--- src/rtl/imem_loader_pkg.sv ---
// Shared constants for the instruction-memory loader: FSM state encoding,
// stream framing sizes and the helper that decodes the "session active" states.
package loader_pkg;

  localparam logic [2:0] ST_IDLE   = 3'd0;
  localparam logic [2:0] ST_LEN_LO = 3'd1;
  localparam logic [2:0] ST_LEN_HI = 3'd2;
  localparam logic [2:0] ST_DATA   = 3'd3;
  localparam logic [2:0] ST_DONE   = 3'd4;
  localparam logic [2:0] ST_ERR    = 3'd5;

  localparam int LEN_BYTES      = 2;
  localparam int LEN_W          = LEN_BYTES * 8;
  localparam int BYTES_PER_WORD = 4;
  localparam int LANE_W         = $clog2(BYTES_PER_WORD);

  // The loader consumes bytes exactly while a session is in progress.
  function automatic logic state_busy(input logic [2:0] st);
    return (st == ST_LEN_LO) || (st == ST_LEN_HI) || (st == ST_DATA);
  endfunction

endpackage

--- src/rtl/imem_loader_word_assembler.sv ---
// Packs accepted bytes little-endian into a 32-bit word and flags the byte
// that completes it; next_word already includes that completing byte.
module word_assembler
  import loader_pkg::*;
(
  input  logic        clk,
  input  logic        rst_n,
  input  logic        clear,
  input  logic        byte_valid,
  input  logic [7:0]  byte_in,
  output logic [31:0] next_word,
  output logic        word_done
);

  logic [LANE_W-1:0]                 byte_cnt;
  logic [BYTES_PER_WORD-1:0][7:0]    lanes;
  logic [BYTES_PER_WORD-1:0][7:0]    merged;

  always_comb begin
    merged           = lanes;
    merged[byte_cnt] = byte_in;
  end

  assign next_word = merged;
  assign word_done = byte_valid && (byte_cnt == LANE_W'(BYTES_PER_WORD - 1));

  always_ff @(posedge clk or negedge rst_n) begin
    if (!rst_n) begin
      byte_cnt <= '0;
      lanes    <= '0;
    end else if (clear) begin
      byte_cnt <= '0;
      lanes    <= '0;
    end else if (byte_valid) begin
      byte_cnt <= byte_cnt + 1'b1;
      lanes    <= merged;
    end
  end

endmodule

--- src/rtl/imem_loader.sv ---
// Boot loader: parses a length-prefixed byte stream, writes words into the
// instruction memory and keeps the core in reset until a full image is in.
module imem_loader
  import loader_pkg::*;
#(
  parameter int DEPTH  = 64,
  parameter int ADDR_W = 6
) (
  input  logic              clk,
  input  logic              rst_n,
  input  logic              start,
  input  logic              rx_valid,
  input  logic [7:0]        rx_data,
  output logic              rx_ready,
  output logic              mem_we,
  output logic [ADDR_W-1:0] mem_waddr,
  output logic [31:0]       mem_wdata,
  output logic              busy,
  output logic              done,
  output logic              error,
  output logic              cpu_hold,
  output logic [15:0]       words_loaded
);

  logic [2:0]       state;
  logic [7:0]       len_lo;
  logic [LEN_W-1:0] len;
  logic [LEN_W-1:0] len_n;
  logic             accept;
  logic             start_go;
  logic             data_byte;
  logic             word_done;
  logic [31:0]      next_word;

  assign rx_ready = state_busy(state);
  assign busy     = state_busy(state);
  assign done     = (state == ST_DONE);
  assign error    = (state == ST_ERR);
  assign cpu_hold = (state != ST_DONE);

  // start is only honoured outside a session, where rx_ready is low, so a
  // start and a byte accept can never land on the same edge.
  assign accept    = rx_valid && rx_ready;
  assign start_go  = start && !rx_ready;
  assign data_byte = accept && (state == ST_DATA);
  assign len_n     = {rx_data, len_lo};

  word_assembler u_asm (
    .clk        (clk),
    .rst_n      (rst_n),
    .clear      (start_go),
    .byte_valid (data_byte),
    .byte_in    (rx_data),
    .next_word  (next_word),
    .word_done  (word_done)
  );

  always_ff @(posedge clk or negedge rst_n) begin
    if (!rst_n) begin
      state        <= ST_IDLE;
      len_lo       <= '0;
      len          <= '0;
      mem_we       <= 1'b0;
      mem_waddr    <= '0;
      mem_wdata    <= '0;
      words_loaded <= '0;
    end else begin
      mem_we <= 1'b0;
      if (start_go) begin
        state        <= ST_LEN_LO;
        len_lo       <= '0;
        len          <= '0;
        words_loaded <= '0;
      end else if (accept) begin
        case (state)
          ST_LEN_LO: begin
            len_lo <= rx_data;
            state  <= ST_LEN_HI;
          end
          ST_LEN_HI: begin
            len <= len_n;
            if (len_n == '0)
              state <= ST_DONE;
            else if (len_n > LEN_W'(DEPTH))
              state <= ST_ERR;
            else
              state <= ST_DATA;
          end
          ST_DATA: begin
            // words_loaded doubles as the word index; it never exceeds DEPTH.
            if (word_done) begin
              mem_we       <= 1'b1;
              mem_waddr    <= words_loaded[ADDR_W-1:0];
              mem_wdata    <= next_word;
              words_loaded <= words_loaded + 16'd1;
              if (words_loaded == len - 16'd1)
                state <= ST_DONE;
            end
          end
          default: ;
        endcase
      end
    end
  end

endmodule

--- config.mk ---
export PLATFORM = ihp-sg13g2
export DESIGN_NAME = imem_loader
export DESIGN_NICKNAME = d
export VERILOG_FILES = /design/src/rtl/imem_loader_pkg.sv /design/src/rtl/imem_loader_word_assembler.sv /design/src/rtl/imem_loader.sv
export SDC_FILE = /design/constraint.sdc
export NUM_CORES = 1
export LEC_CHECK = 0
export CAP_MARGIN = 20
export CORE_MARGIN = 20
export CORE_UTILIZATION = 40
export CTS_CLUSTER_DIAMETER = 40
export DETAILED_ROUTE_END_ITERATION = 6
export DONT_BUFFER_PORTS = 1
export RECOVER_POWER = 100
export SYNTH_ARGS = -nofsm -noshare
export SYNTH_HDL_FRONTEND = slang
export SYNTH_SLANG_ARGS = --single-unit
--- constraint.sdc ---
create_clock -name clk -period 1.7 [get_ports clk]
set_input_delay 0.255 -clock clk [delete_from_list [all_inputs] [get_ports clk]]
set_output_delay 0.255 -clock clk [all_outputs]
set_load 0.05 [all_outputs]
--- ihp-sg13g2_excerpts/config.mk ---
# From ihp-sg13g2/config.mk (excerpt)
# The design's config.mk overrides what is set with ?=.
export DONT_USE_CELLS += \
sg13g2_lgcp_1 \
sg13g2_sighold \
sg13g2_slgcp_1 \
sg13g2_dfrbp_2
export IO_PLACER_V ?= Metal2
export IO_PLACER_H ?= Metal3
export MIN_ROUTING_LAYER    ?= Metal2
export MAX_ROUTING_LAYER    ?= Metal5
--- ihp-sg13g2_excerpts/tech.lef ---
# From ihp-sg13g2/lef/sg13g2_tech.lef (excerpt)
LAYER Metal2
  TYPE ROUTING ;
  DIRECTION VERTICAL ;
  PITCH 0.48 ;
  WIDTH 0.20 ;
END Metal2
LAYER Metal3
  TYPE ROUTING ;
  DIRECTION HORIZONTAL ;
  PITCH 0.42 ;
  WIDTH 0.20 ;
END Metal3
LAYER Metal4
  TYPE ROUTING ;
  DIRECTION VERTICAL ;
  PITCH 0.48 ;
  WIDTH 0.20 ;
END Metal4
LAYER Metal5
  TYPE ROUTING ;
  DIRECTION HORIZONTAL ;
  PITCH 0.42 ;
  WIDTH 0.20 ;
END Metal5
# From ihp-sg13g2/lef/sg13g2_stdcell.lef (excerpt)
SITE CoreSite
  CLASS CORE ;
  SIZE 0.48 BY 3.78 ;
END CoreSite
--- ihp-sg13g2_excerpts/setRC.tcl ---
# From ihp-sg13g2/setRC.tcl (excerpt)
# kohm/um and pF/um, for estimates until the routed wires are extracted.
set_layer_rc -layer Metal2 -resistance 2.53519E-03 -capacitance 1.69121E-04
set_layer_rc -layer Metal3 -resistance 1.54329E-03 -capacitance 1.82832E-04
set_layer_rc -layer Metal4 -resistance 6.31424E-04 -capacitance 1.66454E-04
set_layer_rc -layer Metal5 -resistance 6.84051E-04 -capacitance 8.57431E-05
set_wire_rc -signal -resistance 2.07259E-03 -capacitance 1.73072E-04
set_wire_rc -clock -resistance 2.48603E-03 -capacitance 1.44812E-04
--- ihp-sg13g2_excerpts/cells.lib ---
/* An excerpt, not the whole library; the values are those that the flow read. Cells: for some kinds
   of gate, the type with the most total area after synthesis (run 1). Some cells of the worst setup
   path after layout (run 1) are included. Some of that path's arcs have their delay table, in full.
   Where several tables fit an arc's edges, the slowest sets its delay; tables that set no delay on
   this path are left out. The other tables are samples, cut to their first index points. Everything
   else is left out. */
/* ihp-sg13g2/lib/sg13g2_stdcell_typ_1p20V_25C.lib */
library (sg13g2_stdcell_typ_1p20V_25C) {
  delay_model : table_lookup;
  capacitive_load_unit (1,pf);
  leakage_power_unit : "1pW";
  time_unit : "1ns";
  voltage_unit : "1V";
  input_threshold_pct_fall : 50;
  input_threshold_pct_rise : 50;
  nom_temperature : 25;
  nom_voltage : 1.2;
  output_threshold_pct_fall : 50;
  output_threshold_pct_rise : 50;
  slew_lower_threshold_pct_fall : 20;
  slew_lower_threshold_pct_rise : 20;
  slew_upper_threshold_pct_fall : 80;
  slew_upper_threshold_pct_rise : 80;
  operating_conditions (sg13g2_stdcell_typ_1p20V_25C) {
    process : 1;
    temperature : 25;
    voltage : 1.2;
  }
  power_lut_template (POWER_7x7ds1) {
    variable_1 : input_transition_time;
    variable_2 : total_output_net_capacitance;
  }
  lu_table_template (TIMING_DELAY_7x7ds1) {
    variable_1 : input_net_transition;
    variable_2 : total_output_net_capacitance;
  }
  power_lut_template (passive_POWER_7x1ds1) {
    variable_1 : input_transition_time;
  }
  cell (sg13g2_dfrbpq_1) {
    area : 48.9888;
    cell_leakage_power : 510.516;
    pin (Q) {
      direction : "output";
      function : "IQ";
      max_capacitance : 0.3;
    }
    pin (CLK) {
      direction : "input";
      capacitance : 0.00276968;
      internal_power () {
        rise_power (passive_POWER_7x1ds1) {
          index_1 ("0.0186, 0.0966, 0.174");
          values ( \
            "0.0110468, 0.0106605, 0.0106869" \
          );
        }
      }
    }
    pin (D) {
      direction : "input";
      capacitance : 0.00141962;
    }
    pin (RESET_B) {
      direction : "input";
      capacitance : 0.00508666;
    }
    ff (IQ,IQN) {
      clear : "RESET_B'";
      clocked_on : "CLK";
      next_state : "D";
    }
  }
  cell (sg13g2_mux2_1) {
    area : 18.144;
    cell_leakage_power : 246.339;
    pin (X) {
      direction : "output";
      function : "(!S*A0)+(S*A1)";
      max_capacitance : 0.3;
    }
    pin (A0) {
      direction : "input";
      capacitance : 0.00278055;
    }
    pin (A1) {
      direction : "input";
      capacitance : 0.00288461;
    }
    pin (S) {
      direction : "input";
      capacitance : 0.00505031;
    }
  }
  cell (sg13g2_nand2_1) {
    area : 7.2576;
    cell_leakage_power : 81.2456;
    pin (Y) {
      direction : "output";
      function : "!(A*B)";
      max_capacitance : 0.3;
      timing () {
        related_pin : "B";
        timing_sense : negative_unate;
        timing_type : combinational;
        cell_fall (TIMING_DELAY_7x7ds1) {
          index_1 ("0.0186, 0.0966, 0.174, 0.3294, 0.6408, 1.263, 2.5074");
          index_2 ("0.001, 0.0234, 0.039, 0.0648, 0.108, 0.18, 0.3");
          values ( \
            "0.0350609, 0.128175, 0.191859, 0.297118, 0.473446, 0.766725, 1.25585", \
            "0.0596944, 0.16506, 0.229528, 0.335047, 0.5114, 0.805367, 1.2942", \
            "0.0739712, 0.196359, 0.264002, 0.370969, 0.547623, 0.84148, 1.33094", \
            "0.0923331, 0.247586, 0.323694, 0.43819, 0.618674, 0.913244, 1.40263", \
            "0.116725, 0.327295, 0.421046, 0.55329, 0.750662, 1.05624, 1.54838", \
            "0.151386, 0.445147, 0.56843, 0.735453, 0.970356, 1.31214, 1.83084", \
            "0.202186, 0.606791, 0.781096, 1.00635, 1.30755, 1.72415, 2.31785" \
          );
        }
      }
      internal_power () {
        related_pin : "B";
        rise_power (POWER_7x7ds1) {
          index_1 ("0.0186, 0.0966, 0.174");
          index_2 ("0.001, 0.0234, 0.039");
          values ( \
            "0.00191815, 0.00206323, 0.00203896", \
            "0.00176814, 0.00192937, 0.00193448", \
            "0.00188254, 0.00186873, 0.00190522" \
          );
        }
      }
    }
    pin (A) {
      direction : "input";
      capacitance : 0.00288593;
    }
    pin (B) {
      direction : "input";
      capacitance : 0.00297812;
    }
  }
  cell (sg13g2_xor2_1) {
    area : 14.5152;
    pin (X) {
      direction : "output";
      function : "(A^B)";
      max_capacitance : 0.3;
      timing () {
        related_pin : "B";
        timing_sense : positive_unate;
        timing_type : combinational;
        when : "!A";
        cell_fall (TIMING_DELAY_7x7ds1) {
          index_1 ("0.0186, 0.0966, 0.174, 0.3294, 0.6408, 1.263, 2.5074");
          index_2 ("0.001, 0.0234, 0.039, 0.0648, 0.108, 0.18, 0.3");
          values ( \
            "0.0809645, 0.141876, 0.177067, 0.234528, 0.330408, 0.490294, 0.756544", \
            "0.112178, 0.174534, 0.210026, 0.267472, 0.363279, 0.522967, 0.78912", \
            "0.133433, 0.197358, 0.233275, 0.290774, 0.386687, 0.546587, 0.812502", \
            "0.163567, 0.230612, 0.266597, 0.324382, 0.420676, 0.5805, 0.846538", \
            "0.203263, 0.277128, 0.313833, 0.37142, 0.467291, 0.6271, 0.893498", \
            "0.253888, 0.337879, 0.376417, 0.43392, 0.530161, 0.689753, 0.955462", \
            "0.313236, 0.417072, 0.460775, 0.52154, 0.618794, 0.779204, 1.04564" \
          );
        }
      }
    }
    pin (A) {
      direction : "input";
      capacitance : 0.00574527;
    }
    pin (B) {
      direction : "input";
      capacitance : 0.00513561;
    }
  }
}
Cells and area after synthesis (run 1), for the excerpt's cell types.
Cells by type: dfrbpq_1 (number 108, area of all instances 5290.8 um2); nand2_1 (number 112, area of all instances 812.9 um2); mux2_1 (number 40, area of all instances 725.8 um2); xor2_1 (number 9, area of all instances 130.6 um2); other types (29) (number 253, area of all instances 2541.8 um2); total (number 522, area of all instances 9501.9 um2).

Slew, load and delay along the final worst setup path (run 1). Extracted parasitics: loads include the wires, and delays are computed at the effective capacitance, not at the whole load.

Kind: register -> register. Clock arrival at the launching flip-flop: 0.2973 ns.

Arcs: dfrbpq_1 (pins CLK to Q, edges rise to rise, input wire delay 0.0000 ns, input transition 0.0297 ns, load capacitance 0.0298 pF, arc delay 0.2446 ns, output arrival 0.5419 ns); nand2_1 (pins B to Y, edges rise to fall, input wire delay 0.0002 ns, input transition 0.1264 ns, load capacitance 0.0164 pF, arc delay 0.1418 ns, output arrival 0.6838 ns); nor3_1 (pins B to Y, edges fall to rise, input wire delay 0.0001 ns, input transition 0.1124 ns, load capacitance 0.0185 pF, arc delay 0.2592 ns, output arrival 0.9432 ns); buf_1 (pins A to X, edges rise to rise, input wire delay 0.0001 ns, input transition 0.2615 ns, load capacitance 0.0530 pF, arc delay 0.2705 ns, output arrival 1.2138 ns); buf_1 (pins A to X, edges rise to rise, input wire delay 0.0008 ns, input transition 0.2209 ns, load capacitance 0.0335 pF, arc delay 0.2084 ns, output arrival 1.4230 ns); nand2_1 (pins B to Y, edges rise to fall, input wire delay 0.0004 ns, input transition 0.1429 ns, load capacitance 0.0117 pF, arc delay 0.1233 ns, output arrival 1.5467 ns); xor2_1 (pins B to X, edges fall to fall, input wire delay 0.0001 ns, input transition 0.1272 ns, load capacitance 0.0041 pF, arc delay 0.1293 ns, output arrival 1.6761 ns); nor2_1 (pins B to Y, edges fall to rise, input wire delay 0.0000 ns, input transition 0.0754 ns, load capacitance 0.0028 pF, arc delay 0.0636 ns, output arrival 1.7397 ns).

Arrival time: 1.7398 ns. Required time: 1.8768 ns. Slack: 0.1371 ns.

==> results of run 1 <==
final timing paths:
path / end / depth (start not counted)
hold reg to reg: u_asm.lanes[1]$_DFFE_PN0P_ / 2
setup reg to reg: words_loaded[1]$_DFFE_PN0P_ / 7
setup / recovery: words_loaded[1]$_DFFE_PN0P_ / 7
max in group asynchronous: u_asm.lanes[7]$_DFFE_PN0P_ / 0
min in group asynchronous: mem_waddr[3]$_DFFE_PN0P_ / 0
hold / removal: u_asm.lanes[1]$_DFFE_PN0P_ / 2
synthesized netlist by cell type:
| cell type | instances | area (um^2) |
|---|---|---|
| or3_1 | 3 | 38.1 |
| xnor2_1 | 22 | 319 |
| and2_1 | 4 | 36.3 |
| a221oi_1 | 2 | 29.0 |
| nand3b_1 | 4 | 50.8 |
| nor3_2 | 7 | 114 |
| buf_16 | 1 | 45.4 |
| mux2_1 | 40 | 726 |
| or2_2 | 2 | 21.8 |
| nand2b_2 | 1 | 14.5 |
| nand4_1 | 4 | 43.5 |
| and3_1 | 4 | 50.8 |
| nand3_1 | 10 | 90.7 |
| inv_1 | 18 | 98.0 |
| xor2_1 | 9 | 131 |
| nor2_1 | 33 | 240 |
| nand2_1 | 112 | 813 |
| nor3_1 | 4 | 36.3 |
| buf_4 | 4 | 58.1 |
| nor4_2 | 3 | 65.3 |
| buf_8 | 2 | 47.2 |
| nand2_2 | 1 | 10.9 |
| nor2b_1 | 6 | 54.4 |
| a22oi_1 | 4 | 43.4 |
| or4_1 | 5 | 72.6 |
| buf_1 | 25 | 181 |
| buf_2 | 10 | 90.7 |
| dfrbpq_1 | 108 | 5290 |
| nand2b_1 | 2 | 18.1 |
| and4_1 | 1 | 14.5 |
| a21oi_1 | 29 | 263 |
| o21ai_1 | 35 | 318 |
| nor4_1 | 7 | 76.2 |
area by class of cell:
cell class | count | area [um^2] | share of cell area
Inverter | 18 | 98.0 | 0.00968
Multi-Input combinational cell | 354 | 3640 | 0.360
Clock buffer | 17 | 749 | 0.0741
Sequential cell | 108 | 5290 | 0.523
Timing Repair Buffer | 44 | 319 | 0.0316
Clock inverter | 4 | 21.8 | 0.00215
layer usage:
layer,part of all wire,vias up
Metal2,0.58,1698
Metal5,0,-
Metal1,-,1865
Metal3,0.41,63
Metal4,0.018,0
flip-flops by register name, indices dropped and copies added, names as in the netlist:
signal          flops
u_asm.byte_cnt      2
len_lo              8
mem_we              1
words_loaded       16
u_asm.lanes        24
state               3
len                16
mem_waddr           6
mem_wdata          32
power groups by stage:
| stage | sequential (uW) | combinational (uW) | clock (uW) |
|---|---|---|---|
| after floorplan | 5460 | 757 | 0 |
| after global placement | 5510 | 943 | 0 |
| after detailed placement | 5530 | 979 | 0 |
| after CTS | 5500 | 980 | 2180 |
| after global routing | 5540 | 1080 | 2280 |
| final | 5460 | 960 | 2140 |
cell families (layout without fill, tap and decap cells):
group / after synthesis / after routing / share of synthesized area
compound gates: 70 / 70 / 0.0687
buf+inv: 60 / 83 / 0.0548
mux: 40 / 40 / 0.0764
simple gates: 213 / 213 / 0.196
xor+xnor: 31 / 31 / 0.0474
flops: 108 / 108 / 0.557
stage by stage:
| stage | power, uW | instance area, um^2 | utilization | cells | hold slack (ns) |
|---|---|---|---|---|---|
| floorplan | 6220 | 9500 | - | 522 | 0.272 |
| global placement | 6460 | 9400 | 0.405 | 524 | 0.284 |
| detailed placement | 6510 | 9400 | 0.405 | 524 | 0.287 |
| CTS | 8660 | 10200 | 0.438 | 545 | 0.0406 |
| global route | 8900 | 10100 | 0.436 | 545 | 0.0235 |
| finish | 8560 | 10100 | 0.436 | 545 | 0.0486 |
==> results by group, run 1 <==
Run status
  • Outcome: finished, violations left
  • Failing checks: max-fanout violations

Placement
  • Setup WS pre-CTS: 0.196 ns
  • PortBufs: 0
  • Dpl hpwl: 12,300 um
  • Gpl congestion: 0.465

Critical path
  • Slowest-stage cell, CP: buf_1
  • Startpoint type of the worst setup path: register
  • CP max stage delay: 0.27 ns
  • Worst R2R Setup Slack: 0.14 ns
  • Cells along the critical path: nand2_1, nor3_1, buf_1, buf_1, nand2_1, xor2_1, nor2_1
  • R2r startpoint: state[0]$_DFFE_PN0P_
  • Setup CP Type: register to register
  • Worst setup EP type: register
  • WP buf/inv: 2
  • Top Family by Delay on Critical Path: simple AND/OR/NAND/NOR gates
  • WP data arrival: 1.74 ns
  • Crit path max fanout: 8
  • Critical Path RT: 1.88 ns
  • Crit path from: state[0]$_DFFE_PN0P_

Power and ir drop
  • Psw: 2190 uW
  • Power Dens Cells: 846 nW/um^2
  • Part of the power in registers: 0.638
  • Clock network fraction of design power: 0.250
  • Logic pwr share: 0.112
  • Worst IR drop on VDD: 0.00841 V
  • Switching portion of total power: 0.255
  • Int Pwr: 6370 uW
  • Static Leak: 0.880 uW

Synth
  • Synth Net Count: 534
  • Cell count after synthesis: 522
  • Avg Cell Area, Syn: 18.2 um^2
  • Cell variety after synth: 33
  • Seq cells post-synth: 108
  • Yosys warning count: 1
  • Post-Syn Area: 9500 um^2
  • Register area share after synthesis: 0.557

Global route
  • Metal3 usage: 0.0892
  • First-pass GRT wire length: 25,700 um
  • Initial antenna violation count: 0
  • Metal4 usage: 0.00120
  • Vias in the first global route: 3,685
  • Metal2 usage: 0.165
  • Largest net degree at the start of global routing: 109
  • Total track usage: 0.0617
  • Gr ovfl total: 0
  • GR peak layer: Metal2

Clock tree
  • CTS tree: done
  • Cts bufs inserted: 17
  • Clock-pin slew on the worst setup and hold paths: 0.03 ns
  • Setup bufs post-CTS: 0
  • Count of hold-fix buffers inserted at cts: 0
  • Clock buffer depth: 2
  • Number of gates resized after CTS: 0
  • Clk root buf: buf_8
  • CTS Sinks: 108
  • Clock latency on the worst-skew pair: 0.30 ns
  • Total number of H-tree levels: 4

Worst hold path
  • HP Class: primary input to register
  • HP Start: rx_data[1]

Routing
  • Total number of vias: 3,626
  • Initial DRT Pass Iterations: 4
  • DR WL/cell: 30.8 um
  • WL final: 16,800 um
  • Metal2 wire length: 9660 um
  • DRC viols: 0
  • Wire length on Metal3: 6830 um
  • Metal4 WL post-DR: 308 um
  • Drt via density: 6.65
  • 1st-iter DRT viols: 154
  • ANT nets after route: 0

Finish
  • Most frequent cells in the layout: nand2_1, dfrbpq_1, buf_1
  • Post-layout nets: 555
  • Share of cells above drive strength 1: 0.0422
  • Commonest non-fill, non-tap cell in the layout: nand2_1
  • Total of fill cells in the finished design: 1,358
  • Area growth syn-to-layout: 6.47%
  • # diodes: 0

Floorplanning
  • Die H: 194 um
  • Ports: 72
  • Well Taps: 0
  • Core region area: 23,200 um^2
  • Row count: 40
  • Die X: 194 um
  • DIE AREA: 37,700 um^2
  • Initial Util: 0.409

Timing
  • Max frequency: 0.640 GHz
  • Max Slew Vio Count: 0
  • Worst-Margin Slew: 0.482 ns
  • Tcrit/Tclk final: 0.919
  • Max-fanout violation count: 1
  • RSZ-0062 raised after global routing: no
  • Post-layout minimum cycle time: 1.56 ns
  • Final TNS setup: 0 ns
  • Final Hold Viols: 0
  • Slew margin rel.: 0.808
  • Skew final: 0.0127 ns
  • PnR worst setup slack: 0.137 ns
  • Final Setup Violations: 0

Job
  • Max cap viols: 0
(Power assumes the default switching activity.)
==> inputs of run 2 (changes only) <==
--- a/config.mk
+++ b/config.mk
@@ -5,13 +5,14 @@
 export SDC_FILE = /design/constraint.sdc
 export NUM_CORES = 1
 export LEC_CHECK = 0
-export CAP_MARGIN = 20
 export CORE_MARGIN = 20
 export CORE_UTILIZATION = 40
 export CTS_CLUSTER_DIAMETER = 40
 export DETAILED_ROUTE_END_ITERATION = 6
 export DONT_BUFFER_PORTS = 1
+export MAX_ROUTING_LAYER = Metal4
 export RECOVER_POWER = 100
+export SLEW_MARGIN = 10
 export SYNTH_ARGS = -nofsm -noshare
 export SYNTH_HDL_FRONTEND = slang
 export SYNTH_SLANG_ARGS = --single-unit
==> results by group, run 2 (synthesis results as in run 1) <==
Clock tree
  • Clock latency on the worst-skew pair: 0.31 ns (about the same)
  • Cts bufs inserted: 17 (unchanged)
  • Total number of H-tree levels: 4 (unchanged)
  • CTS Sinks: 108 (unchanged)
  • Number of gates resized after CTS: 0 (unchanged)
  • Count of hold-fix buffers inserted at cts: 0 (unchanged)
  • Clock buffer depth: 2 (unchanged)
  • Setup bufs post-CTS: 0 (unchanged)
  • CTS tree: done
  • Clk root buf: buf_8
  • Clock-pin slew on the worst setup and hold paths: 0.03 ns (about the same)

Critical path
  • R2r startpoint: state[2]$_DFFE_PN0P_
  • Critical Path RT: 1.88 ns (about the same)
  • Worst R2R Setup Slack: 0.16 ns (+0.03 ns)
  • Setup CP Type: register to register
  • Crit path max fanout: 8 (unchanged)
  • R2R Path End: words_loaded[1]$_DFFE_PN0P_
  • Worst setup EP type: register
  • Startpoint type of the worst setup path: register
  • WP data arrival: 1.72 ns (-0.02 ns)
  • Worst reg2reg path depth: 7 (unchanged)

Worst hold path
  • Hold Crit Endpoint: u_asm.lanes[16]$_DFFE_PN0P_
  • HP Class: primary input to register
  • Hold Path Depth: 2 (unchanged)
  • HP Start: rx_data[0]

Floorplanning
  • Row count: 40 (unchanged)
  • Die H: 194 um (unchanged)
  • Die X: 194 um (unchanged)
  • Initial Util: 0.409 (unchanged)
  • DIE AREA: 37,700 um^2 (unchanged)
  • Core region area: 23,200 um^2 (unchanged)
  • Ports: 72 (unchanged)
  • Well Taps: 0 (unchanged)

Routing
  • DR WL/cell: 30.9 um (+0.31%)
  • 1st-iter DRT viols: 153 (-0.65%)
  • Initial DRT Pass Iterations: 4 (unchanged)
  • DRC viols: 0 (unchanged)
  • WL final: 16,800 um (+0.31%)
  • Drt via density: 6.69 (+0.55%)
  • Total number of vias: 3,646 (+0.55%)
  • ANT nets after route: 0 (unchanged)

Timing
  • Max frequency: 0.650 GHz (+1.6%)
  • Post-layout minimum cycle time: 1.54 ns (-0.0253 ns)
  • Slew margin rel.: 0.811 (+0.00308)
  • Skew final: 0.0139 ns (+0.00122 ns)
  • Final Hold Viols: 0 (unchanged)
  • Final TNS setup: 0 ns (unchanged)
  • Final Setup Violations: 0 (unchanged)
  • Max Slew Vio Count: 0 (unchanged)
  • RSZ-0062 raised after global routing: no
  • Worst-Margin Slew: 0.474 ns (-0.00773 ns)
  • Tcrit/Tclk final: 0.904 (-0.0149)
  • Max-fanout violation count: 1 (unchanged)

Placement
  • Dpl hpwl: 12,300 um (unchanged)
  • Dpl cell area: 9400 um^2 (unchanged)
  • Placed insts: 524 (unchanged)
  • Gpl congestion: 0.574 (+23%)
  • PortBufs: 0 (unchanged)

Finish
  • Non-filler cells, final: 545 (unchanged)
  • Biggest registers after layout: mem_wdata (32), u_asm.lanes (24)
  • Final Cell Area: 10,100 um^2 (about the same)
  • Biggest register: mem_wdata
  • Commonest non-fill, non-tap cell in the layout: nand2_1
  • # diodes: 0 (unchanged)
  • Area growth syn-to-layout: 6.45% (about the same)
  • Util after Layout: 0.436 (about the same)
  • Post-layout nets: 555 (unchanged)
  • Max reg flops: 32 (unchanged)
  • Share of cells above drive strength 1: 0.0422 (unchanged)
  • Most frequent cells in the layout: nand2_1, dfrbpq_1, buf_1
  • Total of fill cells in the finished design: 1,357 (-0.074%)

Global route
  • Vias in the first global route: 3,719 (+0.92%)
  • Initial antenna violation count: 0 (unchanged)
  • Largest net degree at the start of global routing: 109 (unchanged)
  • First-pass GRT wire length: 25,700 um (+0.25%)
  • Total track usage: 0.0854 (+0.0238)
  • Gr ovfl total: 0 (unchanged)

Job
  • Max cap viols: 0 (unchanged)

Power and ir drop
  • Pwr Total: 8560 uW (about the same)
  • Worst IR drop on VDD: 0.00837 V (-0.43%)
  • Static Leak: 0.880 uW (about the same)
  • Power Dens Cells: 847 nW/um^2 (about the same)

Run status
  • Outcome: finished, violations left
  • Failing checks: max-fanout violations
==> run 2: cell types whose count changed in the layout (fill, tap and decap cells not counted) <==
| cell | delta |
|---|---|
| nand2b_2 | -1 |
| nand2b_1 | +1 |
| nand2_2 | +1 |
| nand2_1 | -1 |
==> run 2: worst max-delay path: stages (launching register included) <==
cell and delay [ns]:
dfrbpq_1 0.18, nand2b_1 0.18, nor3_1 0.26, buf_1 0.27
buf_1 0.21, nand2_1 0.13, xor2_1 0.13, nor2_1 0.06
==> run 2: metrics by stage <==
step           hold WS [ns]  worst slack (ns)
2_1_floorplan         0.272             0.265
3_3_place_gp          0.284             0.268
3_5_place_dp          0.287             0.196
4_1_cts              0.0406             0.185
5_1_grt              0.0204            0.0178
6_report             0.0468             0.162
==> run 2: layer usage <==
| layer | wire length [um] | track usage |
|---|---|---|
| Metal5 | 0 | - |
| Metal4 | 432 | 0.00120 |
| Metal3 | 6880 | 0.0886 |
| Metal2 | 9540 | 0.166 |
==> run 2: power breakdown <==
part           internal, uW  switching, uW  total, uW
sequential             4480            984       5460
clock                  1420            726       2140
combinational           481            479        959
==> run 2: layout make-up <==
type                            count  area (um^2)  area share
Clock inverter                      4         21.8     0.00215
Timing Repair Buffer               44          319      0.0316
Multi-Input combinational cell    354         3640       0.359
Sequential cell                   108         5290       0.523
Clock buffer                       17          749      0.0741
Inverter                           18         98.0     0.00969
==> run 2: worst max path at each step <==
stage | startpoint | end | slack, ns | depth (start not counted)
2_1_floorplan | words_loaded[3]$_DFFE_PN0P_ | state[0]$_DFFE_PN0P_ | 0.26 | 7
3_3_place_gp | len[1]$_DFFE_PN0P_ | state[0]$_DFFE_PN0P_ | 0.27 | 6
3_5_place_dp | len[1]$_DFFE_PN0P_ | state[0]$_DFFE_PN0P_ | 0.20 | 6
4_1_cts | len[1]$_DFFE_PN0P_ | state[0]$_DFFE_PN0P_ | 0.18 | 6
5_1_grt | state[2]$_DFFE_PN0P_ | words_loaded[1]$_DFFE_PN0P_ | 0.02 | 7
6_report | state[2]$_DFFE_PN0P_ | words_loaded[1]$_DFFE_PN0P_ | 0.16 | 7
